$ cat src/rtl/exe_mem_pipe_reg_if.sv
// EXE->MEM stage bundle: handshake, instruction fields, last-store export and store lookup.
// master drives the EXE-side inputs, slave is the pipeline register itself.
interface exe_mem_pipe_reg_if #(
  parameter int unsigned DATA_W = 32,
  parameter int unsigned REG_AW = 5,
  parameter int unsigned OP_W   = 4
);
  logic              flush;
  logic              in_valid;
  logic              in_ready;
  logic [DATA_W-1:0] exe_pc;
  logic              exe_we;
  logic [REG_AW-1:0] exe_write_reg;
  logic [DATA_W-1:0] exe_write_data;
  logic [OP_W-1:0]   exe_mem_op;
  logic [DATA_W-1:0] exe_mem_addr;
  logic [DATA_W-1:0] exe_mem_data;
  logic              out_valid;
  logic              out_ready;
  logic [DATA_W-1:0] mem_pc;
  logic              mem_we;
  logic [REG_AW-1:0] mem_write_reg;
  logic [DATA_W-1:0] mem_write_data;
  logic [OP_W-1:0]   mem_mem_op;
  logic [DATA_W-1:0] mem_mem_addr;
  logic [DATA_W-1:0] mem_mem_data;
  logic [DATA_W-1:0] last_store_addr;
  logic [DATA_W-1:0] last_store_data;
  logic [DATA_W-1:0] lookup_addr;
  logic              lookup_hit;
  logic [DATA_W-1:0] lookup_data;

  modport master (
    output flush, in_valid, exe_pc, exe_we, exe_write_reg, exe_write_data, exe_mem_op,
           exe_mem_addr, exe_mem_data, out_ready, lookup_addr,
    input  in_ready, out_valid, mem_pc, mem_we, mem_write_reg, mem_write_data, mem_mem_op,
           mem_mem_addr, mem_mem_data, last_store_addr, last_store_data, lookup_hit, lookup_data
  );

  modport slave (
    input  flush, in_valid, exe_pc, exe_we, exe_write_reg, exe_write_data, exe_mem_op,
           exe_mem_addr, exe_mem_data, out_ready, lookup_addr,
    output in_ready, out_valid, mem_pc, mem_we, mem_write_reg, mem_write_data, mem_mem_op,
           mem_mem_addr, mem_mem_data, last_store_addr, last_store_data, lookup_hit, lookup_data
  );
endinterface

$ cat src/rtl/exe_mem_pipe_reg.sv
// EXE->MEM pipeline register with valid/ready, stall, flush and last-store export.
// Define EXE_MEM_SB_EN to build the circular store history with store-to-load lookup.
module exe_mem_pipe_reg #(
  parameter int unsigned DATA_W   = 32,
  parameter int unsigned REG_AW   = 5,
  parameter int unsigned OP_W     = 4,
  parameter int unsigned NOP_OP   = 0,
  parameter int unsigned SW_OP    = 6,
  parameter int unsigned SB_DEPTH = 4
) (
  input logic              clk_i,
  input logic              rst_i,
  exe_mem_pipe_reg_if.slave bus
);

  localparam logic [OP_W-1:0] NopOp = OP_W'(NOP_OP);
  localparam logic [OP_W-1:0] SwOp  = OP_W'(SW_OP);

  logic              out_valid_q;
  logic [DATA_W-1:0] pc_q;
  logic              we_q;
  logic [REG_AW-1:0] rd_q;
  logic [DATA_W-1:0] wdata_q;
  logic [OP_W-1:0]   op_q;
  logic [DATA_W-1:0] addr_q;
  logic [DATA_W-1:0] sdata_q;
  logic [DATA_W-1:0] ls_addr_q;
  logic [DATA_W-1:0] ls_data_q;

  logic accept;
  logic store_en;

  assign bus.in_ready = !out_valid_q || bus.out_ready;
  assign accept       = bus.in_valid && bus.in_ready;
  assign store_en     = accept && !bus.flush && (bus.exe_mem_op == SwOp);

  always_ff @(posedge clk_i) begin
    if (rst_i) begin
      out_valid_q <= 1'b0;
      pc_q        <= '0;
      we_q        <= 1'b0;
      rd_q        <= '0;
      wdata_q     <= '0;
      op_q        <= NopOp;
      addr_q      <= '0;
      sdata_q     <= '0;
      ls_addr_q   <= '0;
      ls_data_q   <= '0;
    end else if (bus.flush) begin
      // Held instruction and same-cycle input are both killed.
      out_valid_q <= 1'b0;
      we_q        <= 1'b0;
      op_q        <= NopOp;
    end else if (accept) begin
      out_valid_q <= 1'b1;
      pc_q        <= bus.exe_pc;
      we_q        <= bus.exe_we;
      rd_q        <= bus.exe_write_reg;
      wdata_q     <= bus.exe_write_data;
      op_q        <= bus.exe_mem_op;
      addr_q      <= bus.exe_mem_addr;
      sdata_q     <= bus.exe_mem_data;
      if (store_en) begin
        ls_addr_q <= bus.exe_mem_addr;
        ls_data_q <= bus.exe_mem_data;
      end
    end else if (bus.out_ready) begin
      out_valid_q <= 1'b0;
      we_q        <= 1'b0;
      op_q        <= NopOp;
    end
  end

  assign bus.out_valid       = out_valid_q;
  assign bus.mem_pc          = pc_q;
  assign bus.mem_we          = we_q;
  assign bus.mem_write_reg   = rd_q;
  assign bus.mem_write_data  = wdata_q;
  assign bus.mem_mem_op      = op_q;
  assign bus.mem_mem_addr    = addr_q;
  assign bus.mem_mem_data    = sdata_q;
  assign bus.last_store_addr = ls_addr_q;
  assign bus.last_store_data = ls_data_q;

`ifdef EXE_MEM_SB_EN
  localparam int unsigned PtrW  = $clog2(SB_DEPTH);
  localparam int unsigned WordW = DATA_W - 2;

  logic [WordW-1:0]  sb_word_q [SB_DEPTH];
  logic [DATA_W-1:0] sb_data_q [SB_DEPTH];
  logic [SB_DEPTH-1:0] sb_vld_q;
  logic [PtrW-1:0]   wr_ptr_q;

  logic              upd_hit;
  logic [PtrW-1:0]   upd_idx;
  logic              lk_hit;
  logic [DATA_W-1:0] lk_data;

  // Entries are unique per word, so at most one match per probe.
  always_comb begin
    upd_hit = 1'b0;
    upd_idx = '0;
    lk_hit  = 1'b0;
    lk_data = '0;
    for (int i = 0; i < int'(SB_DEPTH); i++) begin
      if (sb_vld_q[i] && (sb_word_q[i] == bus.exe_mem_addr[DATA_W-1:2])) begin
        upd_hit = 1'b1;
        upd_idx = PtrW'(i);
      end
      if (sb_vld_q[i] && (sb_word_q[i] == bus.lookup_addr[DATA_W-1:2])) begin
        lk_hit  = 1'b1;
        lk_data = sb_data_q[i];
      end
    end
  end

  always_ff @(posedge clk_i) begin
    if (rst_i) begin
      sb_vld_q <= '0;
      wr_ptr_q <= '0;
      for (int i = 0; i < int'(SB_DEPTH); i++) begin
        sb_word_q[i] <= '0;
        sb_data_q[i] <= '0;
      end
    end else if (store_en) begin
      if (upd_hit) begin
        sb_data_q[upd_idx] <= bus.exe_mem_data;
      end else begin
        sb_word_q[wr_ptr_q] <= bus.exe_mem_addr[DATA_W-1:2];
        sb_data_q[wr_ptr_q] <= bus.exe_mem_data;
        sb_vld_q[wr_ptr_q]  <= 1'b1;
        wr_ptr_q            <= wr_ptr_q + 1'b1;
      end
    end
  end

  assign bus.lookup_hit  = lk_hit;
  assign bus.lookup_data = lk_data;

  logic unused_lk_lsb;
  assign unused_lk_lsb = ^bus.lookup_addr[1:0];
`else
  assign bus.lookup_hit  = 1'b0;
  assign bus.lookup_data = '0;

  logic unused_sb;
  assign unused_sb = ^{bus.lookup_addr, 32'(SB_DEPTH)};
`endif

endmodule

$ cat src/flat_wrapper.sv
// flat-port wrapper written by rule: the top's interface ports become plain ports
module exe_mem_pipe_reg_flat 
#(
  parameter int unsigned DATA_W   = 32,
  parameter int unsigned REG_AW   = 5,
  parameter int unsigned OP_W     = 4,
  parameter int unsigned NOP_OP   = 0,
  parameter int unsigned SW_OP    = 6,
  parameter int unsigned SB_DEPTH = 4
)
  (clk_i, rst_i, bus_flush, bus_in_valid, bus_exe_pc, bus_exe_we, bus_exe_write_reg, bus_exe_write_data, bus_exe_mem_op, bus_exe_mem_addr, bus_exe_mem_data, bus_out_ready, bus_lookup_addr, bus_in_ready, bus_out_valid, bus_mem_pc, bus_mem_we, bus_mem_write_reg, bus_mem_write_data, bus_mem_mem_op, bus_mem_mem_addr, bus_mem_mem_data, bus_last_store_addr, bus_last_store_data, bus_lookup_hit, bus_lookup_data);
  exe_mem_pipe_reg_if #(.DATA_W(DATA_W), .REG_AW(REG_AW), .OP_W(OP_W)) bus_i ();
  input logic clk_i;
  input logic rst_i;
  input wire logic [$bits(bus_i.flush)-1:0] bus_flush;
  input wire logic [$bits(bus_i.in_valid)-1:0] bus_in_valid;
  input wire logic [$bits(bus_i.exe_pc)-1:0] bus_exe_pc;
  input wire logic [$bits(bus_i.exe_we)-1:0] bus_exe_we;
  input wire logic [$bits(bus_i.exe_write_reg)-1:0] bus_exe_write_reg;
  input wire logic [$bits(bus_i.exe_write_data)-1:0] bus_exe_write_data;
  input wire logic [$bits(bus_i.exe_mem_op)-1:0] bus_exe_mem_op;
  input wire logic [$bits(bus_i.exe_mem_addr)-1:0] bus_exe_mem_addr;
  input wire logic [$bits(bus_i.exe_mem_data)-1:0] bus_exe_mem_data;
  input wire logic [$bits(bus_i.out_ready)-1:0] bus_out_ready;
  input wire logic [$bits(bus_i.lookup_addr)-1:0] bus_lookup_addr;
  output wire logic [$bits(bus_i.in_ready)-1:0] bus_in_ready;
  output wire logic [$bits(bus_i.out_valid)-1:0] bus_out_valid;
  output wire logic [$bits(bus_i.mem_pc)-1:0] bus_mem_pc;
  output wire logic [$bits(bus_i.mem_we)-1:0] bus_mem_we;
  output wire logic [$bits(bus_i.mem_write_reg)-1:0] bus_mem_write_reg;
  output wire logic [$bits(bus_i.mem_write_data)-1:0] bus_mem_write_data;
  output wire logic [$bits(bus_i.mem_mem_op)-1:0] bus_mem_mem_op;
  output wire logic [$bits(bus_i.mem_mem_addr)-1:0] bus_mem_mem_addr;
  output wire logic [$bits(bus_i.mem_mem_data)-1:0] bus_mem_mem_data;
  output wire logic [$bits(bus_i.last_store_addr)-1:0] bus_last_store_addr;
  output wire logic [$bits(bus_i.last_store_data)-1:0] bus_last_store_data;
  output wire logic [$bits(bus_i.lookup_hit)-1:0] bus_lookup_hit;
  output wire logic [$bits(bus_i.lookup_data)-1:0] bus_lookup_data;
  assign bus_i.flush = bus_flush;
  assign bus_i.in_valid = bus_in_valid;
  assign bus_i.exe_pc = bus_exe_pc;
  assign bus_i.exe_we = bus_exe_we;
  assign bus_i.exe_write_reg = bus_exe_write_reg;
  assign bus_i.exe_write_data = bus_exe_write_data;
  assign bus_i.exe_mem_op = bus_exe_mem_op;
  assign bus_i.exe_mem_addr = bus_exe_mem_addr;
  assign bus_i.exe_mem_data = bus_exe_mem_data;
  assign bus_i.out_ready = bus_out_ready;
  assign bus_i.lookup_addr = bus_lookup_addr;
  assign bus_in_ready = bus_i.in_ready;
  assign bus_out_valid = bus_i.out_valid;
  assign bus_mem_pc = bus_i.mem_pc;
  assign bus_mem_we = bus_i.mem_we;
  assign bus_mem_write_reg = bus_i.mem_write_reg;
  assign bus_mem_write_data = bus_i.mem_write_data;
  assign bus_mem_mem_op = bus_i.mem_mem_op;
  assign bus_mem_mem_addr = bus_i.mem_mem_addr;
  assign bus_mem_mem_data = bus_i.mem_mem_data;
  assign bus_last_store_addr = bus_i.last_store_addr;
  assign bus_last_store_data = bus_i.last_store_data;
  assign bus_lookup_hit = bus_i.lookup_hit;
  assign bus_lookup_data = bus_i.lookup_data;
  exe_mem_pipe_reg #(.DATA_W(DATA_W), .REG_AW(REG_AW), .OP_W(OP_W), .NOP_OP(NOP_OP), .SW_OP(SW_OP), .SB_DEPTH(SB_DEPTH)) u_core (.clk_i(clk_i), .rst_i(rst_i), .bus(bus_i));
endmodule
$ cat config.mk
export PLATFORM = asap7
export DESIGN_NAME = exe_mem_pipe_reg_flat
export DESIGN_NICKNAME = d
export VERILOG_FILES = /design/src/rtl/exe_mem_pipe_reg_if.sv /design/src/rtl/exe_mem_pipe_reg.sv /design/src/flat_wrapper.sv
export SDC_FILE = /design/constraint.sdc
export NUM_CORES = 1
export LEC_CHECK = 0
export CAP_MARGIN = 20
export CORE_UTILIZATION = 60
export CORNER = BC
export CTS_CLUSTER_SIZE = 28
export DETAILED_ROUTE_END_ITERATION = 8
export DONT_BUFFER_PORTS = 1
export GPL_TIMING_DRIVEN = 0
export MAX_ROUTING_LAYER = M5
export PLACE_DENSITY = 0.75
export RECOVER_POWER = 50
export SKIP_CTS_REPAIR_TIMING = 1
export SYNTH_ARGS = -nofsm -noshare
export SYNTH_HDL_FRONTEND = slang
export SYNTH_SLANG_ARGS = --single-unit
$ cat constraint.sdc
# times in ps, capacitances in fF
create_clock -name clk_i -period 230 [get_ports clk_i]
set_input_delay 0 -clock clk_i [delete_from_list [all_inputs] [get_ports clk_i]]
set_output_delay 0 -clock clk_i [all_outputs]
set_load 0.5 [all_outputs]
==> results.ini <==
[status]
status = finished with violations
violations = negative hold slack

[power_and_ir_drop]
ir_drop_mv = 6.86
clkPwrFrac = 0.354
p_switching_mw = 0.679
combPwrFrac = 0.143
internal-power_mw = 2.18
leakage_nw = 95.2
p_sw_frac = 0.238
pwr-share-seq = 0.503
fin_total_pwr_mw = 2.86
p_per_area_nw_per_um2 = 19200

[flow_run]
maxCapViolCount = 0

[synthesis]
yosys_warnings = 1
synth_compound_area_frac = 0.195
synth_top_area_frac = 0.482
ys_top_cells_by_area = DFFHQNx1 (48%), OA211x2 (19%), OR3x1 (9.8%)
synth_xor_xnor_area_share = 0
synth-simple-area-share = 0.169
synth_cell_types = 16
synth-seq-cells = 203
synthAdderAreaFrac = 0
synthesis.area_um2 = 123
syn_inst = 964
synth_comb_area_leader = compound AO/OA/AOI/OAI gates
synth_top_cell_by_area = DFFHQNx1
synth_seq_area_share = 0.482
syn_avg_cell_area_um2 = 0.127

[cells_and_area]
fillCellCount = 978
drive_gt1_frac = 0.478
area_growth_pct = 21.5
num_antenna_cells = 0
final_nets = 1425

[timing]
maxSlewHeadroom = 0.781
fmax_mhz = 4640
hold_slack_ps = -47.5
fin_crit_sh = 0.937
fin_ws_ps = 14.5
hold_viol_final = 203
rsz0062_at_grt = false
drv_slew = 0
finalCriticalPeriod_ps = 215
setup_tns_ps = 0
setup_violations = 0
fin_skew_ps = 4.70
worstMarginPinSlew_ps = 69.9

[grt]
grt_pass1_vias = 8116
grt_first_pass_wirelength_mm = 4.30
grt_util_all_layers = 0.165
overflow = 0
grt_max_degree = 12

[critical_path]
critPathMaxFanout = 10
crit_chain = OAI21x1, BUFx3, BUFx2, OR3x1, BUFx2, OA211x2, BUFx2
worstSetupPathType = reg -> reg
cpPeakStageDelay_ps = 47
crit_top_cell = BUFx2
cp.required_ps = 293
arrival_ps = 279
start_kind = flop
worst_path_max_delay_cell = DFFHQNx1
cp-end-kind = flop

[die]
start_util = 0.613
core_um2 = 200
dieHeight_um = 16.3
rows = 52
die-area_um2 = 266
pin_count = 412
die-width_um = 16.3

[place]
place_congestion = 0.666
preCtsSetupSlack_ps = 41.1
io_buffers = 0
place_hpwl_mm = 2.27

[routing]
wl_m4_um = 563
routed-via-count = 10200
drt-vias-per-instance = 7.45
drt-initial-drc-count = 243
wl_m2_mm = 1.00
wl_m3_mm = 1.44
drc_errors = 0
wl_per_cell_um = 2.40
final_antenna_net_count = 0
first_pass_iters = 4
wl_mm = 3.28

[clocking]
tritoncts = built
cts.sinks = 203
clk_latency_ps = 71
cts_buffers = 24
path_clk_slew_ps = 12
cts_max_level = 1
cts_root_buf = BUFx4
cts_buffer_depth = 3

[worst_hold_path]
hp-class = in -> reg

==> cell type report <==
cell class | instances | area [um2] | area share
flip-flops and latches | 203 | 59.2 | 0.397
multi-input cells | 420 | 44.6 | 0.299
repair buffers | 228 | 16.6 | 0.111
plain buffers | 134 | 9.91 | 0.0665
inverters | 206 | 9.01 | 0.0604
clock buffers | 38 | 5.28 | 0.0354
well taps | 104 | 3.03 | 0.0203
tie cells | 33 | 1.44 | 0.00968
==> synth_stat cells <==
master,instances
BUFx3,10
INVx1,206
DFFHQNx1,203
OR2x2,3
BUFx2,124
OA21x2,1
OAI21x1,1
TIELOx1,1
AND4x1,1
AND2x2,2
NAND2x1,6
AOI21x1,6
OR5x1,64
OA211x2,197
OR3x1,138
NOR2x1,1
==> kinds of logic (layout without fill, tap and decap cells) <==
group / Yosys count / in the layout
other: 1 / 33
and+or+nand+nor: 215 / 215
DFF: 203 / 203
AOI/OAI and AO/OA: 205 / 205
buffers and inverters: 340 / 606
==> layout by cell type (no fill, tap or decap) <==
cell / instances
AND4x1: 1
BUFx4: 3
OA211x2: 197
AOI21x1: 6
NOR2x1: 1
DFFHQNx1: 203
OR2x2: 3
AND2x2: 2
TIELOx1: 33
OA21x2: 1
OR5x1: 64
BUFx2: 361
BUFx3: 10
NAND2x1: 6
OAI21x1: 1
INVx1: 206
BUFx8: 22
OR3x1: 138
BUFx4f: 4
==> worst paths after layout <==
kind / start / end / slack, ps / cells after the start
max: u_core.bus.out_valid / u_core.bus.mem_mem_data[12] / 15 / 7
min: bus_exe_write_data[15] / u_core.bus.mem_write_data[15] / -47 / 2
max reg2reg: u_core.bus.out_valid / u_core.bus.mem_mem_data[12] / 15 / 7
min reg2reg: u_core.bus.last_store_addr[24] / u_core.bus.last_store_addr[24] / 52 / 2
==> power by group through the flow <==
stage                     clock network, mW  logic, mW  registers, mW
after floorplan                           0      0.270           1.47
after global placement                    0      0.308           1.47
after detailed placement                  0      0.309           1.48
after CTS                              1.01      0.310           1.44
after global routing                   1.05      0.425           1.44
final                                  1.01      0.408           1.44
==> critical path, delay by kind of cell, from the launching register on <==
| kind | cells | cell delay (ps) |
|---|---|---|
| DFF | 1 | 47 |
| buffers and inverters | 4 | 84 |
| and+or+nand+nor | 1 | 23 |
| AOI/OAI and AO/OA | 2 | 50 |
==> per-stage QoR <==
stage,instance area [um2],instances,hold slack (ps),util
4_1_cts,132,1138,-71.4,0.662
2_1_floorplan,124,996,1.70,-
6_report,149,1366,-47.5,0.745
3_3_place_gp,127,1100,2.36,0.635
3_5_place_dp,127,1100,2.85,0.635
5_1_grt,149,1366,-50.7,0.745
==> per-layer routing <==
| layer | up-vias | track usage | share of wire |
|---|---|---|---|
| M1 | 3834 | - | - |
| M2 | 5121 | 0.260 | 0.30 |
| M3 | 966 | 0.225 | 0.44 |
| M4 | 258 | 0.0840 | 0.17 |
| M5 | 0 | 0.0625 | 0.085 |
| M6 | 0 | - | 0 |
| M7 | - | - | 0 |
No activity file was read; power rests on OpenSTA's default activity.
